### config.mk
export PLATFORM = asap7
export DESIGN_NAME = v60_muldiv_seq_flat
export DESIGN_NICKNAME = d
export VERILOG_FILES = /design/src/rtl/v60_muldiv_pkg.sv /design/src/rtl/v60_muldiv_seq_if.sv /design/src/rtl/v60_muldiv_seq.sv /design/src/flat_wrapper.sv
export SDC_FILE = /design/constraint.sdc
export NUM_CORES = 1
export LEC_CHECK = 0
export BUFFER_PORTS_ARGS = -buffer_cell BUFx2_ASAP7_75t_R
export CAP_MARGIN = 30
export CORE_ASPECT_RATIO = 0.8
export CORE_MARGIN = 3
export CORE_UTILIZATION = 40
export CORNER = TC
export CTS_CLUSTER_SIZE = 8
export DETAILED_ROUTE_END_ITERATION = 16
export RECOVER_POWER = 25
export SYNTH_ARGS = -nofsm -noshare
export SYNTH_HDL_FRONTEND = slang
export SYNTH_SLANG_ARGS = --single-unit
### constraint.sdc
# times in ps, capacitances in fF
create_clock -name clk -period 830 [get_ports clk]
set_input_delay 124.5 -clock clk [delete_from_list [all_inputs] [get_ports clk]]
set_output_delay 124.5 -clock clk [all_outputs]
set_load 3 [all_outputs]
### src/rtl/v60_muldiv_pkg.sv
// Shared definitions for the multiply/divide sequencer: operation codes,
// FSM state encodings and the ALU opcodes it drives into the execute-stage ALU.
package v60_muldiv_pkg;

    // Request operation codes as carried on req_op.
    typedef enum logic [1:0] {
        OP_MULU = 2'd0,
        OP_MUL  = 2'd1,
        OP_DIVU = 2'd2,
        OP_DIV  = 2'd3
    } md_op_e;

    // Sequencer states, kept as plain constants for compatibility with older tools.
    localparam logic [2:0] ST_IDLE  = 3'd0;
    localparam logic [2:0] ST_NEGA  = 3'd1;
    localparam logic [2:0] ST_NEGB  = 3'd2;
    localparam logic [2:0] ST_ITER  = 3'd3;
    localparam logic [2:0] ST_POST1 = 3'd4;
    localparam logic [2:0] ST_POST2 = 3'd5;
    localparam logic [2:0] ST_DONE  = 3'd6;

    // ALU opcodes; the ALU decodes the same values, so they live only here.
    localparam logic [3:0] ALU_ADD  = 4'd0;
    localparam logic [3:0] ALU_SUB  = 4'd1;
    localparam logic [3:0] ALU_NOT  = 4'd5;
    localparam logic [3:0] ALU_NEG  = 4'd13;
    localparam logic [3:0] ALU_PASS = 4'd14;

    function automatic logic is_mul_op(input md_op_e op);
        return (op == OP_MULU) || (op == OP_MUL);
    endfunction

    function automatic logic is_signed_op(input md_op_e op);
        return (op == OP_MUL) || (op == OP_DIV);
    endfunction

endpackage

### src/rtl/v60_muldiv_seq_if.sv
// Request/response handshake and shared-ALU drive bundle for the sequencer.
// The slave modport is the sequencer; the master modport is the execute stage.
interface v60_muldiv_seq_if #(
    parameter int DATA_W = 32
);
    import v60_muldiv_pkg::*;

    logic              req_valid;
    logic              req_ready;
    md_op_e            req_op;
    logic [DATA_W-1:0] req_a;
    logic [DATA_W-1:0] req_b;

    logic              resp_valid;
    logic              resp_ready;
    logic [DATA_W-1:0] resp_hi;
    logic [DATA_W-1:0] resp_lo;
    logic              resp_z;
    logic              resp_s;
    logic              resp_v;
    logic              resp_dz;

    logic              alu_own;
    logic [DATA_W-1:0] alu_a;
    logic [DATA_W-1:0] alu_b;
    logic [3:0]        alu_op;
    logic [DATA_W-1:0] alu_result;
    logic              alu_c;

    modport slave (
        input  req_valid, req_op, req_a, req_b, resp_ready, alu_result, alu_c,
        output req_ready, resp_valid, resp_hi, resp_lo, resp_z, resp_s, resp_v,
               resp_dz, alu_own, alu_a, alu_b, alu_op
    );

    modport master (
        output req_valid, req_op, req_a, req_b, resp_ready, alu_result, alu_c,
        input  req_ready, resp_valid, resp_hi, resp_lo, resp_z, resp_s, resp_v,
               resp_dz, alu_own, alu_a, alu_b, alu_op
    );

endinterface

### src/rtl/v60_muldiv_seq.sv
// Iterative MUL/MULU/DIV/DIVU sequencer. It borrows the execute-stage ALU for
// one add, subtract or negate per cycle: signed operands are reduced to
// magnitudes, 32 shift-add or restoring-divide steps run, and signed results
// are negated back before being held on the response port.
module v60_muldiv_seq
    import v60_muldiv_pkg::*;
#(
    parameter int DATA_W = 32,      // must equal the ALU width; only 32 is supported
    parameter int ITER   = DATA_W   // one quotient/product bit per iteration
) (
    input  logic            clk,
    input  logic            rst,
    v60_muldiv_seq_if.slave bus
);

    localparam int CNT_W = $clog2(ITER);

    logic [2:0]        state;
    md_op_e            op_q;
    logic [DATA_W-1:0] a_q;         // multiplicand / dividend, magnitude after NEGA
    logic [DATA_W-1:0] b_q;         // multiplier / divisor, magnitude after NEGB
    logic [DATA_W-1:0] hi;          // product high half / partial remainder
    logic [DATA_W-1:0] lo;          // product low half + multiplier / quotient + dividend
    logic [CNT_W-1:0]  cnt;
    logic              sign_q;      // result (product/quotient) must be negated
    logic              sign_r;      // remainder must be negated
    logic              lo_zero;     // low product half was zero, so the carry reaches hi
    logic              dz_q;
    logic              ovf_q;       // the one signed-divide overflow case

    logic              resp_valid_q;
    logic [DATA_W-1:0] resp_hi_q;
    logic [DATA_W-1:0] resp_lo_q;
    logic              resp_z_q;
    logic              resp_s_q;
    logic              resp_v_q;
    logic              resp_dz_q;

    logic [DATA_W-1:0] alu_a;
    logic [DATA_W-1:0] alu_b;
    logic [3:0]        alu_op;

    logic              op_mul;
    logic              op_signed;
    logic              mul_carry;
    logic              div_take;
    logic              res_v;
    logic [DATA_W-1:0] div_shift;

    assign op_mul    = is_mul_op(op_q);
    assign op_signed = is_signed_op(op_q);
    // Carry out only counts when the ALU actually added the multiplicand.
    assign mul_carry = lo[0] & bus.alu_c;
    // Remainder shifted left by one with the next dividend bit brought in.
    assign div_shift = {hi[DATA_W-2:0], lo[DATA_W-1]};
    // Subtract succeeds when the shifted-out remainder bit was set or no borrow.
    assign div_take  = hi[DATA_W-1] | ~bus.alu_c;

    // Overflow flag for the finished result, chosen by operation.
    always_comb begin
        // NOTE: every always_comb output gets a default first so no path infers a latch.
        res_v = 1'b0;
        case (op_q)
            OP_MULU: res_v = (hi != '0);
            OP_MUL:  res_v = (hi != {DATA_W{lo[DATA_W-1]}});
            OP_DIV:  res_v = ovf_q;
            default: res_v = 1'b0;
        endcase
    end

    // ALU operand/opcode drive; idle drive is zero operands with PASS.
    always_comb begin
        alu_a  = '0;
        alu_b  = '0;
        alu_op = ALU_PASS;
        case (state)
            ST_NEGA: begin
                alu_a  = a_q;
                alu_op = a_q[DATA_W-1] ? ALU_NEG : ALU_PASS;
            end
            ST_NEGB: begin
                alu_a  = b_q;
                alu_op = b_q[DATA_W-1] ? ALU_NEG : ALU_PASS;
            end
            ST_ITER: begin
                if (op_mul) begin
                    alu_a  = hi;
                    alu_b  = a_q;
                    alu_op = lo[0] ? ALU_ADD : ALU_PASS;
                end else begin
                    alu_a  = div_shift;
                    alu_b  = b_q;
                    alu_op = ALU_SUB;
                end
            end
            ST_POST1: begin
                alu_a  = lo;
                alu_op = sign_q ? ALU_NEG : ALU_PASS;
            end
            ST_POST2: begin
                alu_a = hi;
                if (op_mul)
                    alu_op = sign_q ? (lo_zero ? ALU_NEG : ALU_NOT) : ALU_PASS;
                else
                    alu_op = sign_r ? ALU_NEG : ALU_PASS;
            end
            default: ;
        endcase
    end

    // Sequencer FSM with operand/result datapath and the registered response.
    always_ff @(posedge clk or posedge rst) begin
        if (rst) begin
            state        <= ST_IDLE;
            op_q         <= OP_MULU;
            a_q          <= '0;
            b_q          <= '0;
            hi           <= '0;
            lo           <= '0;
            cnt          <= '0;
            sign_q       <= 1'b0;
            sign_r       <= 1'b0;
            lo_zero      <= 1'b0;
            dz_q         <= 1'b0;
            ovf_q        <= 1'b0;
            resp_valid_q <= 1'b0;
            resp_hi_q    <= '0;
            resp_lo_q    <= '0;
            resp_z_q     <= 1'b0;
            resp_s_q     <= 1'b0;
            resp_v_q     <= 1'b0;
            resp_dz_q    <= 1'b0;
        end else begin
            // NOTE: sequential state uses non-blocking assignments so every
            // register sees the pre-edge values of the others.
            case (state)
                ST_IDLE: begin
                    if (bus.req_valid) begin
                        op_q   <= bus.req_op;
                        a_q    <= bus.req_a;
                        b_q    <= bus.req_b;
                        hi     <= '0;
                        lo     <= is_mul_op(bus.req_op) ? bus.req_b : bus.req_a;
                        cnt    <= '0;
                        sign_q <= bus.req_a[DATA_W-1] ^ bus.req_b[DATA_W-1];
                        sign_r <= bus.req_a[DATA_W-1];
                        ovf_q  <= (bus.req_op == OP_DIV) &&
                                  (bus.req_a == {1'b1, {(DATA_W-1){1'b0}}}) &&
                                  (bus.req_b == '1);
                        dz_q   <= !is_mul_op(bus.req_op) && (bus.req_b == '0);
                        if (!is_mul_op(bus.req_op) && (bus.req_b == '0)) begin
                            lo    <= '0;
                            state <= ST_DONE;
                        end else if (is_signed_op(bus.req_op)) begin
                            state <= ST_NEGA;
                        end else begin
                            state <= ST_ITER;
                        end
                    end
                end
                ST_NEGA: begin
                    a_q   <= bus.alu_result;
                    state <= ST_NEGB;
                end
                ST_NEGB: begin
                    b_q   <= bus.alu_result;
                    lo    <= op_mul ? bus.alu_result : a_q;
                    state <= ST_ITER;
                end
                ST_ITER: begin
                    if (op_mul) begin
                        hi <= {mul_carry, bus.alu_result[DATA_W-1:1]};
                        lo <= {bus.alu_result[0], lo[DATA_W-1:1]};
                    end else if (div_take) begin
                        hi <= bus.alu_result;
                        lo <= {lo[DATA_W-2:0], 1'b1};
                    end else begin
                        hi <= div_shift;
                        lo <= {lo[DATA_W-2:0], 1'b0};
                    end
                    cnt <= cnt + 1'b1;
                    if (cnt == CNT_W'(ITER - 1))
                        state <= op_signed ? ST_POST1 : ST_DONE;
                end
                ST_POST1: begin
                    lo      <= bus.alu_result;
                    lo_zero <= (lo == '0);
                    state   <= ST_POST2;
                end
                ST_POST2: begin
                    hi    <= bus.alu_result;
                    state <= ST_DONE;
                end
                ST_DONE: begin
                    if (!resp_valid_q) begin
                        resp_valid_q <= 1'b1;
                        resp_hi_q    <= hi;
                        resp_lo_q    <= lo;
                        resp_z_q     <= op_mul ? ({hi, lo} == '0) : (lo == '0);
                        resp_s_q     <= op_mul ? hi[DATA_W-1] : lo[DATA_W-1];
                        resp_v_q     <= res_v;
                        resp_dz_q    <= dz_q;
                    end else if (bus.resp_ready) begin
                        resp_valid_q <= 1'b0;
                        state        <= ST_IDLE;
                    end
                end
                default: state <= ST_IDLE;
            endcase
        end
    end

    assign bus.req_ready  = (state == ST_IDLE);
    assign bus.resp_valid = resp_valid_q;
    assign bus.resp_hi    = resp_hi_q;
    assign bus.resp_lo    = resp_lo_q;
    assign bus.resp_z     = resp_z_q;
    assign bus.resp_s     = resp_s_q;
    assign bus.resp_v     = resp_v_q;
    assign bus.resp_dz    = resp_dz_q;
    assign bus.alu_own    = (state == ST_NEGA) || (state == ST_NEGB) || (state == ST_ITER) ||
                            (state == ST_POST1) || (state == ST_POST2);
    assign bus.alu_a      = alu_a;
    assign bus.alu_b      = alu_b;
    assign bus.alu_op     = alu_op;

endmodule

### src/flat_wrapper.sv
// flat-port wrapper written by rule: the top's interface ports become plain ports
module v60_muldiv_seq_flat import v60_muldiv_pkg::*;
#(
    parameter int DATA_W = 32,                                                       
    parameter int ITER   = DATA_W                                            
)
  (clk, rst, bus_req_valid, bus_req_op, bus_req_a, bus_req_b, bus_resp_ready, bus_alu_result, bus_alu_c, bus_req_ready, bus_resp_valid, bus_resp_hi, bus_resp_lo, bus_resp_z, bus_resp_s, bus_resp_v, bus_resp_dz, bus_alu_own, bus_alu_a, bus_alu_b, bus_alu_op);
  v60_muldiv_seq_if #(.DATA_W(DATA_W)) bus_i ();
  input  logic clk;
  input  logic rst;
  input wire logic [$bits(bus_i.req_valid)-1:0] bus_req_valid;
  input wire logic [$bits(bus_i.req_op)-1:0] bus_req_op;
  input wire logic [$bits(bus_i.req_a)-1:0] bus_req_a;
  input wire logic [$bits(bus_i.req_b)-1:0] bus_req_b;
  input wire logic [$bits(bus_i.resp_ready)-1:0] bus_resp_ready;
  input wire logic [$bits(bus_i.alu_result)-1:0] bus_alu_result;
  input wire logic [$bits(bus_i.alu_c)-1:0] bus_alu_c;
  output wire logic [$bits(bus_i.req_ready)-1:0] bus_req_ready;
  output wire logic [$bits(bus_i.resp_valid)-1:0] bus_resp_valid;
  output wire logic [$bits(bus_i.resp_hi)-1:0] bus_resp_hi;
  output wire logic [$bits(bus_i.resp_lo)-1:0] bus_resp_lo;
  output wire logic [$bits(bus_i.resp_z)-1:0] bus_resp_z;
  output wire logic [$bits(bus_i.resp_s)-1:0] bus_resp_s;
  output wire logic [$bits(bus_i.resp_v)-1:0] bus_resp_v;
  output wire logic [$bits(bus_i.resp_dz)-1:0] bus_resp_dz;
  output wire logic [$bits(bus_i.alu_own)-1:0] bus_alu_own;
  output wire logic [$bits(bus_i.alu_a)-1:0] bus_alu_a;
  output wire logic [$bits(bus_i.alu_b)-1:0] bus_alu_b;
  output wire logic [$bits(bus_i.alu_op)-1:0] bus_alu_op;
  assign bus_i.req_valid = bus_req_valid;
  assign bus_i.req_op = bus_req_op;
  assign bus_i.req_a = bus_req_a;
  assign bus_i.req_b = bus_req_b;
  assign bus_i.resp_ready = bus_resp_ready;
  assign bus_i.alu_result = bus_alu_result;
  assign bus_i.alu_c = bus_alu_c;
  assign bus_req_ready = bus_i.req_ready;
  assign bus_resp_valid = bus_i.resp_valid;
  assign bus_resp_hi = bus_i.resp_hi;
  assign bus_resp_lo = bus_i.resp_lo;
  assign bus_resp_z = bus_i.resp_z;
  assign bus_resp_s = bus_i.resp_s;
  assign bus_resp_v = bus_i.resp_v;
  assign bus_resp_dz = bus_i.resp_dz;
  assign bus_alu_own = bus_i.alu_own;
  assign bus_alu_a = bus_i.alu_a;
  assign bus_alu_b = bus_i.alu_b;
  assign bus_alu_op = bus_i.alu_op;
  v60_muldiv_seq #(.DATA_W(DATA_W), .ITER(ITER)) u_core (.clk(clk), .rst(rst), .bus(bus_i));
endmodule
# --- Yosys cells after proc, flatten, opt, wreduce, memory -nomap -nowiden ---
# Index checks and enable logic that the tools add are counted.
op_classes:
  n_addsub: 1
  n_eq_ne: 18
  muxes: 44
  bitwise_logic: 5
  n_reduce_logical: 32
op_table:
  columns: ["op", "count"]
  rows:
  - ["32-bit two-way mux", 13]
  - ["32-bit case mux with 5 select lines", 1]
  - ["32-bit case mux with 2 select lines", 2]
  - ["32-bit case mux with 4 select lines", 1]
  - ["32-bit case mux with 3 select lines", 1]
  - ["32-bit equality test, second input constant", 2]
  - ["32-bit logical NOT", 2]
  - ["64-bit logical NOT", 1]
  - ["32-bit inequality test", 1]
  - ["32-bit nonzero test", 1]
  - ["3-bit case mux with 7 select lines", 1]
  - ["4-bit two-way mux", 5]
  - ["4-bit case mux with 5 select lines", 1]
  - ["3-bit two-way mux", 5]
  - ["2-bit AND reduction", 7]
  - ["2-bit two-way mux", 6]
  - ["5-bit case mux with 2 select lines", 1]
  - ["3-bit equality test, second input constant", 3]
  - ["1-bit logical OR", 8]
  - ["3-bit by 2-bit equality test with 1-bit output, second input constant", 2]
  - ["2-bit nonzero test", 3]
  - ["5-bit by 1-bit adder with 5-bit output, second input constant", 1]
  - ["5-bit equality test, second input constant", 1]
  - ["1-bit two-way mux", 5]
  - ["other kinds (18)", 26]
word_totals:
  ff_bits: 212
  input_bits: 103
  output_inout_bits: 139
  word_cells: 119

# --- Logic depth before layout (Yosys ltp) ---
# Gate-level depths: netlist (run 1).
logic_depth:
  depth_word: 7
  depth_mapped: 8
  ltp_nobuf: 6

# --- Worst setup path after synthesis (run 1) ---
# No wires, ideal clock.
synth_timing:
  kind: "flip-flop to output port"
  from: "reg u_core.state[0]"
  to: "out bus_alu_op[1]"
  arrival_time_ps: 273.3
  required_ps: 705.5
  slack_ps: 432.2
  stages_incl_launch_ff: 8
  path_cell_list: "DFFASRHQNx1 > BUFx3 > NAND2x1 > NOR2x1 > BUFx2 > AO32x1 > OR3x1 > AO21x1"
synth_between:
  elab_chain_cells: 2
synth_lines:
  columns: ["element", "line", "rtl"]
  rows:
  - ["start: declaration", "v60_muldiv_seq.sv:18", "logic [2:0] state;"]
  - ["start signal: assignment", "v60_muldiv_seq.sv:183", "state <= op_signed ? ST_POST1 : ST_DONE;"]
  - ["3-bit equality test, or another cell as far along", "v60_muldiv_seq.sv:76", "case (state)"]
  - ["4-bit case mux with 5 select lines *", "v60_muldiv_seq.sv:76", null]
  - ["end: declaration", "flat_wrapper.sv:29", "output wire logic [$bits(bus_i.alu_op)-1:0] bus_alu_op;"]
# Mark *: on every way between the ends. The rest lies on a longest branch, timed or not.

# --- Worst setup path in the final report (run 1) ---
layout_timing:
  from: "reg u_core.state[2]"
  to: "out bus_alu_a[0]"
layout_between:
  elab_chain_cells: 2
layout_lines:
  columns: ["element", "line", "rtl"]
  rows:
  - ["3-bit equality test, or another cell as far along", "v60_muldiv_seq.sv:76", null]
  - ["32-bit case mux with 5 select lines *", "v60_muldiv_seq.sv:76", null]
  - ["end: declaration", "flat_wrapper.sv:27", "output wire logic [$bits(bus_i.alu_a)-1:0] bus_alu_a;"]
# Marks and branches as above.

==> metrics.txt, run 1 <==
top_reg_cell synth DFFASRHQNx1; first-pass GRT wire length 11000 um; power density cells 10500 nW/um^2; Max Transition Viols Final 148; Via-to-Cell Ratio 8.77; Worst-Skew Late Latency 101 ps; Hold Buf Count CTS 0; Pre-antenna DRT Iters 4; CTS tree built; Placeable Area 537 sq um; number of remaining DRC errors 0; GRT Total Usage 10.3%; Synth Warn # 1; hold wc startpoint bus_alu_result[26]; die height 27.0 um; Worst-Margin Slew 512 ps; Placed Area 241 sq um; register area share after synthesis 36.5%; final setup slack of the worst path 93.5 ps; clock sinks 212; MaxCap Viol Count 1; WP data arrival 612 ps; Peak VDD IR 0.00399 V; Pleak 0.174 uW; Setup crit end kind output port; Post-CTS Setup Repair Bufs 0; final hold violation count 0; Initial Util 41.0%; GP Congestion 0.586; main area contributors after synthesis DFFASRHQNx1 36%, NAND2x1 8.2%, OA21x2 7.8%; area leader, netlist DFFASRHQNx1; Cell variety after synth 35; Avg Cell Area, Syn 0.132 sq um; wirelength, routed 7890 um; Syn Std Cell Area 220 sq um; P&R area growth vs syn 14.1%; Tmin final 737 ps; clk_skew 11.0 ps; Cell Chain, Critical Path INVx1, OR3x1, BUFx3, OA222x2, OA21x2, OAI21x1, BUFx2; Crit path required time 706 ps; DRT antenna net count 0; gr ovfl total 0; nets 2096; Top Family by Delay on Critical Path buffers and inverters; failing checks capacitance limit, slew limit; clock slew at reported path FFs 11 ps; # setup viols final 0; commonest non-fill, non-tap cell in the layout BUFx2; Gate Count Post-Synth 1668; setup_tns 0 ps; layout cell share with drive strength beyond 1 36.0%; Critical Path Fanout Max 20; most frequent cells in the layout 243 x BUFx2, 212 x DFFASRHQNx1, 212 x TIEHIx1, 207 x NAND2x1, 201 x INVx1; clock tree buffer depth 3; Setup Crit Path Kind flip-flop to output port; synthesized flop and latch total 212; WL/cell 3.61 um; Inserted Clock Buffers 30; worst reg2reg setup slack 218 ps; part of the cycle the worst path needs 88.7%; ANT cells 0; Slowest cell on crit path DFFASRHQNx1; fraction of registers with async set/reset 100%; Post-CTS Resized 0; via count of the first global-routing pass 16000; largest net degree at the start of global routing 95; die width 32.2 um; status finished, violations left; min-delay worst type primary input to flip-flop; Worst R2R End u_core.lo[11]; hpwl dp 5620 um; relative slew slack -59.9%; Startpoint Class flip-flop; die area 870 sq um; top cell type's share of synthesized area 36.5%; port buffer count 241; IO Pins 242; final instance area 251 sq um; Hold Path Cell Cnt 2; unrepaired setup endpoints after global routing false; Max stage delay on crit path 119 ps; via count 19100; root buffer cell BUFx8; reg2reg start u_core.state[2]; worst r2r path cells 9; fmax 1360 MHz; Buf/Inv on CP 3; htree depth 1; worst slack at placement 213 ps; Cell Rows 76; Iter 0 DRT Violations 567; worst hold endpoint u_core.a_q[26]
==> kinds of logic (layout without fill, tap and decap cells) <==
| logic type | Yosys count | count (layout) | share of synthesized area (%) |
|---|---|---|---|
| AO/OA/AOI/OAI | 598 | 598 | 33.7 |
| AND/OR/NAND/NOR | 465 | 465 | 19.0 |
| buffers and inverters | 391 | 505 | 10.7 |
| flip-flops | 212 | 212 | 36.5 |
| other | 1 | 212 | 0.0199 |
| XOR/XNOR | 1 | 1 | 0.0728 |
==> per-layer routing <==
layer  GRT usage, %  routed length, um  share of wire, %  vias to the layer above
M2             24.0               2880                37                    10900
M1                -                  -                 -                     6333
M7                0                  0                 0                        -
M5             3.44                452               5.7                        6
M3             18.5               3380                43                     1687
M4             4.72               1160                15                      265
M6                0                 13              0.16                        0
==> sequential cells by signal, indices dropped and copies added, names as in the netlist, 2 cells and up <==
register	cells
u_core.a_q	32
u_core.b_q	32
u_core.bus.resp_hi	32
u_core.bus.resp_lo	32
u_core.hi	32
u_core.lo	32
u_core.cnt	5
u_core.state	3
u_core.op_q	2
==> worst reg2reg max path, delay by kind of cell (launching register included) <==
family                 cells  stage delay, ps
AOI/OAI and AO/OA          4             188
and+or+nand+nor            2              64
buffers and inverters      3             208
DFF                        1             119
==> area by class of cell <==
| type | instances | area (sq um) |
|---|---|---|
| multi-input cells | 1064 | 116 |
| tie cells | 212 | 9.27 |
| inverters | 202 | 8.85 |
| flip-flops and latches | 212 | 80.4 |
| clock buffers | 31 | 9.51 |
| well taps | 191 | 5.57 |
| clock inverters | 1 | 0.0729 |
| fillers | 2935 | 286 |
| repair buffers | 271 | 21.3 |
==> report_power, final <==
| group | internal (uW) | switching (uW) | total (uW) |
|---|---|---|---|
| clock | 242 | 136 | 378 |
| combinational | 688 | 801 | 1490 |
| sequential | 544 | 224 | 768 |
| total | 1470 | 1160 | 2640 |
==> Yosys cell counts (all sizes together), types with 11 or more instances <==
library cell	n
AND2	38
AND3	11
AND4	15
AO21	26
AO221	66
AOI21	38
AOI211	30
AOI22	32
BUF	189
DFFASRHQN	212
INV	202
NAND2	207
NOR2	73
OA21	168
OA211	129
OA22	30
OA222	34
OAI21	39
OR3	74
OR4	20
OR5	11
==> metrics by stage <==
step                cells  utilization, %  hold WS, ps  power [uW]
floorplan            1879               -         53.9        1960
global placement     2147            44.7         61.3        2240
detailed placement   2151            44.9         61.9        2250
CTS                  2183            46.7         45.4        2630
global route         2184            46.8         53.4        2730
finish               2184            46.8         57.5        2640
==> worst max path at each step <==
stage	slack (ps)	startpoint	cells past startpoint	end
2_1_floorplan	123	rst	1	u_core.a_q[0]
3_3_place_gp	219	u_core.state[1]	7	bus_alu_a[12]
3_5_place_dp	213	u_core.state[1]	7	bus_alu_a[15]
4_1_cts	109	u_core.state[1]	7	bus_alu_a[15]
5_1_grt	85	u_core.state[1]	7	bus_alu_a[15]
6_report	93	u_core.state[2]	7	bus_alu_a[0]
No activity file was read; power rests on OpenSTA's default activity.
==> run 2, diff against run 1 <==
--- a/config.mk
+++ b/config.mk
@@ -5,6 +5,7 @@
 export SDC_FILE = /design/constraint.sdc
 export NUM_CORES = 1
 export LEC_CHECK = 0
+export ABC_AREA = 1
 export BUFFER_PORTS_ARGS = -buffer_cell BUFx2_ASAP7_75t_R
 export CAP_MARGIN = 30
 export CORE_ASPECT_RATIO = 0.8
==> run 2 against run 1 <==
Net effect: the flow still finishes with violations (capacitance limit, slew limit); maximum frequency grew 1.5%; synthesized cell count grew 16%; global-route usage shrank 0.21 points; power shrank 1.5%; register-to-register slack gained 43 ps; worst setup slack gained 11 ps.
==> metrics.txt, run 2 <==
status finished, violations left; failing checks capacitance limit, slew limit; final hold violation count 0; synthesized flop and latch total 212; MaxCap Viol Count 2; setup_tns 0 ps; Worst-Skew Late Latency 100 ps; Critical Path Fanout Max 70; GRT Total Usage 10.1%; Post-CTS Resized 0; Pre-antenna DRT Iters 4; P&R area growth vs syn 14.8%; Startpoint Class flip-flop; first-pass GRT wire length 11400 um; Clock Power Share 14.6%; P_int 1370 uW; share of total power in sequential cells 24.6%; Cell Chain, Critical Path NAND2x2, NOR2x1, BUFx6f, AO32x1, OR3x1, BUFx2; Placed Area 258 sq um; multi-input logic area 129 sq um; number of remaining DRC errors 0; Tmin final 726 ps; top cell type's share of synthesized area 34.5%; Worst Setup SP u_core.state[2]; post-synthesis adder-cell area fraction 0%; Crit path required time 706 ps; WP data arrival 601 ps; via count of the first global-routing pass 17100; part of the cycle the worst path needs 87.5%; Synth Warn # 1; reg2reg start u_core.state[2]; Combinational Power Share 60.8%; hpwl dp 5680 um; register area share after synthesis 34.5%; power density cells 9710 nW/um^2; largest net degree at the start of global routing 110; Setup crit end kind output port; final core utilization 46.5%; IO Pins 242; clock slew at reported path FFs 11 ps; nets 2412; CTS tree built; layout cell share with drive strength beyond 1 21.4%; register area 80.4 sq um; Cell Rows 79; Slowest cell on crit path DFFASRHQNx1; fmax 1380 MHz; commonest non-fill, non-tap cell in the layout INVx1; compound-gate portion of the synthesized area 28.0%; Initial Util 40.5%; gr ovfl total 0; Placeable Area 575 sq um; Gate Count Post-Synth 1942; Peak VDD IR 0.00296 V; via count 20100; port buffer count 241; Avg Cell Area, Syn 0.120 sq um; Inserted Clock Buffers 30; clock sinks 212; GP Congestion 0.594; most frequent cells in the layout 289 x INVx1, 262 x NOR2x1, 243 x BUFx2, 242 x AO21x1; Setup Crit Path Kind flip-flop to output port; Max stage delay on crit path 122 ps; htree depth 1; relative slew slack -75.9%; Hold Buf Count CTS 0; simple-gate share of the synthesized area 27.1%; die height 27.6 um; final instance area 267 sq um; wirelength, routed 8030 um; top_reg_cell synth DFFASRHQNx1; Syn Std Cell Area 233 sq um; root buffer cell BUFx8; fraction of registers with async set/reset 100%; Via-to-Cell Ratio 8.02; min-delay worst type primary input to flip-flop; main combinational cell family by area after synthesis compound AO/OA/AOI/OAI gates; area leader, netlist DFFASRHQNx1; ANT cells 0; hold wc startpoint bus_alu_result[31]; synth cell count leaders 290 x INVx1, 262 x NOR2x1, 242 x AO21x1, 212 x DFFASRHQNx1, 169 x NAND2x1; Worst-Margin Slew 563 ps; fraction of synthesized cell area in xor and xnor cells 0.0689%; Cell variety after synth 33; die area 909 sq um; most frequent cell after synthesis INVx1; switching part of the total 47.2%; DRT antenna net count 0; Sw Pwr 1220 uW; Pleak 0.188 uW; main area contributors after synthesis DFFASRHQNx1 35%, NOR2x1 9.8%, AO21x1 9.1%; M3 WL post-DR 3500 um; clock tree buffer depth 3; Fillers 3172; die width 33.0 um; unrepaired setup endpoints after global routing false; # setup viols final 0; M4 wire length 1230 um; M2 wire length 2930 um; Iter 0 DRT Violations 397; clk_skew 10.1 ps; Post-CTS Setup Repair Bufs 0; Max Transition Viols Final 167; WL/cell 3.20 um
[run 2: cell count changes after synthesis, sizes merged, moves of 33 or more]
| cell | previous run | this run |
|---|---|---|
| AND3 | 11 | 44 |
| OA21 | 168 | 35 |
| OA211 | 129 | 32 |
| AO221 | 66 | 1 |
| AO21 | 26 | 242 |
| BUF | 189 | 142 |
| OA222 | 34 | 0 |
| AND2 | 38 | 109 |
| AO22 | 0 | 41 |
| AO32 | 3 | 58 |
| AOI21 | 38 | 74 |
| INV | 202 | 296 |
| NOR2 | 73 | 264 |
[run 2: area by class of cell]
cell class,instances,area share [%]
timing repair buffer,266,7.77
tie,212,3.47
clock buffer,31,3.56
multi-input combinational,1291,48.1
clock inverter,1,0.0273
inverter,296,4.89
tap,198,2.16
sequential,212,30.1
[run 2: path summary, 6_finish.rpt]
check | end | slack (ps) | cells after the start
worst max-delay path | bus_alu_a[15] | 104 | 6
worst min-delay path | u_core.a_q[31] | 59 | 2
worst max register to register | u_core.lo[17] | 261 | 7
worst min register to register | u_core.cnt[4] | 60 | 1
max in group asynchronous | u_core.bus.resp_lo[4] | 295 | 3
min in group asynchronous | u_core.lo[24] | 149 | 2
[run 2: power by group through the flow]
stage | sequential, uW | combinational [uW] | clock [uW]
3_5_place_dp | 643 | 1560 | 0
3_3_place_gp | 641 | 1550 | 0
4_1_cts | 638 | 1570 | 379
2_1_floorplan | 616 | 1280 | 0
5_1_grt | 649 | 1650 | 392
6_report | 640 | 1580 | 378
[run 2: routing by layer]
metal | part of all wire [%] | vias up | global-route usage [%]
M7 | 0 | - | 0
M6 | 0 | 0 | 0
M5 | 4.5 | 6 | 2.63
M4 | 15 | 240 | 4.19
M3 | 44 | 1743 | 18.5
M2 | 36 | 11100 | 24.2
M1 | - | 6962 | -
[run 2: stage by stage]
stage                     std cells  hold WS, ps  worst slack, ps  total power, uW
after floorplan                2153         54.8              123             1900
after global placement         2473         58.8              241             2190
after detailed placement       2474         60.1              238             2200
after CTS                      2506         44.7              134             2580
after global routing           2507         56.2              105             2690
final                          2507         59.4              104             2600
[run 2: kinds of logic (layout without fill, tap and decap cells)]
| family | Yosys count | count (layout) |
|---|---|---|
| AO/OA/AOI/OAI | 586 | 586 |
| XOR/XNOR | 1 | 1 |
| buffers and inverters | 438 | 594 |
| flip-flops | 212 | 212 |
| other | 1 | 212 |
| AND/OR/NAND/NOR | 704 | 704 |
[run 2: critical path: cells and delay by family (launching register included)]
family          cells  cell delay (ps)
compound gates      1               77
buf+inv             2               75
flops               1              122
simple gates        3              146
==> run 3, diff against run 2 <==
--- a/config.mk
+++ b/config.mk
@@ -7,9 +7,9 @@
 export LEC_CHECK = 0
 export ABC_AREA = 1
 export BUFFER_PORTS_ARGS = -buffer_cell BUFx2_ASAP7_75t_R
-export CAP_MARGIN = 30
+export CAP_MARGIN = 0
 export CORE_ASPECT_RATIO = 0.8
-export CORE_MARGIN = 3
+export CORE_MARGIN = 1
 export CORE_UTILIZATION = 40
 export CORNER = TC
 export CTS_CLUSTER_SIZE = 8
==> run 3 against run 2 <==
Net effect: the run still ends with capacitance limit, slew limit unresolved; power fell by 0.98%; critical path type unchanged; register-to-register slack got worse by 98 ps; first-iteration DRC count rose by 19%; clock power barely moved.
==> metrics.txt, run 3 (synthesis gave the netlist of run 2 again) <==
Pre-antenna DRT Iters 4; final hold violation count 0; die width 29.0 um; relative slew slack -112%; port buffer count 241; Via-to-Cell Ratio 8.02; DRT antenna net count 0; clk_skew 10.7 ps; via count 20100; Max stage delay on crit path 137 ps; Slowest cell on crit path DFFASRHQNx1; Inserted Clock Buffers 30; layout cell share with drive strength beyond 1 21.2%; htree depth 1; Crit path required time 706 ps; status finished, violations left; Cell Rows 79; Setup Crit Path Kind flip-flop to output port; Worst-Skew Late Latency 100 ps; commonest non-fill, non-tap cell in the layout INVx1; final non-filler cell total 2503; GRT Total Usage 12.4%; Worst-Margin Slew 677 ps; largest net degree at the start of global routing 132; power density cells 9650 nW/um^2; min-delay worst type primary input to flip-flop; Peak VDD IR 0.00342 V; GP Congestion 0.584; WL/cell 2.93 um; setup_tns 0 ps; most frequent cells in the layout 289 x INVx1, 262 x NOR2x1, 243 x BUFx2, 242 x AO21x1; unrepaired setup endpoints after global routing false; Max Transition Viols Final 166; Initial Util 40.5%; Power Total 2570 uW; P&R area growth vs syn 14.4%; gr ovfl total 0; Fillers 3126; root buffer cell BUFx8; Tmin final 705 ps; Placeable Area 575 sq um; final core utilization 46.3%; part of the cycle the worst path needs 85.0%; IO Pins 242; fmax 1420 MHz; Cell Count Post-Placement 2471; Post-CTS Setup Repair Bufs 0; ANT cells 0; Placed Area 257 sq um; clock sinks 212; die area 683 sq um; CTS tree built; final instance area 266 sq um; die height 23.6 um; Iter 0 DRT Violations 472; Post-CTS Resized 0; Cell Chain, Critical Path AND3x2, AND2x2, OA21x2, OR3x1, BUFx2; Startpoint Class flip-flop; Pleak 0.186 uW; Hold Buf Count CTS 0; # setup viols final 0; Critical Path Fanout Max 63; via count of the first global-routing pass 17400; Setup crit end kind output port; first-pass GRT wire length 10500 um; hpwl dp 4990 um; nets 2408; wirelength, routed 7350 um; clock tree buffer depth 3; failing checks capacitance limit, slew limit; WP data arrival 581 ps; number of remaining DRC errors 0; clock slew at reported path FFs 12 ps; MaxCap Viol Count 1
## run 3: changes by cell type in the layout (fill, tap and decap cells not counted), sizes merged
| cell | previous run | this run |
|---|---|---|
| BUF | 297 | 293 |
## run 3: metrics by stage
step | hold WS [ps] | setup slack (ps)
finish | 58.8 | 125
detailed placement | 61.1 | 217
floorplan | 54.8 | 123
global route | 55.7 | 115
CTS | 50.9 | 146
global placement | 60.7 | 219
## run 3: path summary, 6_finish.rpt
| kind | startpoint | slack (ps) | depth (start not counted) | endpoint |
|---|---|---|---|---|
| max reg2reg | u_core.state[2] | 163 | 7 | u_core.lo[16] |
| min | bus_alu_result[31] | 59 | 2 | u_core.a_q[31] |
| max | u_core.state[2] | 125 | 5 | bus_alu_a[15] |
| max in group asynchronous | rst | 219 | 3 | u_core.b_q[9] |
| min in group asynchronous | rst | 195 | 2 | u_core.bus.resp_lo[25] |
| min reg2reg | u_core.cnt[4] | 62 | 1 | u_core.cnt[4] |
## run 3: cell type report
type | instances | area, sq um | area share [%]
multi-input cells | 1291 | 129 | 48.3
flip-flops and latches | 212 | 80.4 | 30.2
repair buffers | 262 | 19.8 | 7.43
inverters | 296 | 13.1 | 4.90
clock buffers | 31 | 9.51 | 3.57
tie cells | 212 | 9.27 | 3.48
well taps | 198 | 5.77 | 2.17
clock inverters | 1 | 0.0729 | 0.0274
## run 3: routing by layer
metal / global-route usage (%) / wire length, um
M2: 31.9 / 2780
M3: 23.1 / 3320
M4: 3.76 / 993
M5: 2.50 / 250
M6: 0 / 0
M7: 0 / 0
## run 3: critical path: cells and delay by family (launching register included)
kind                   cells  cell delay, ps
DFF                        1             137
buffers and inverters      1              24
and+or+nand+nor            3             227
AOI/OAI and AO/OA          1              54
## run 3: power by group
| group | internal [uW] | switching (uW) |
|---|---|---|
| clock | 242 | 136 |
| combinational | 609 | 938 |
| sequential | 513 | 133 |
| total | 1360 | 1210 |
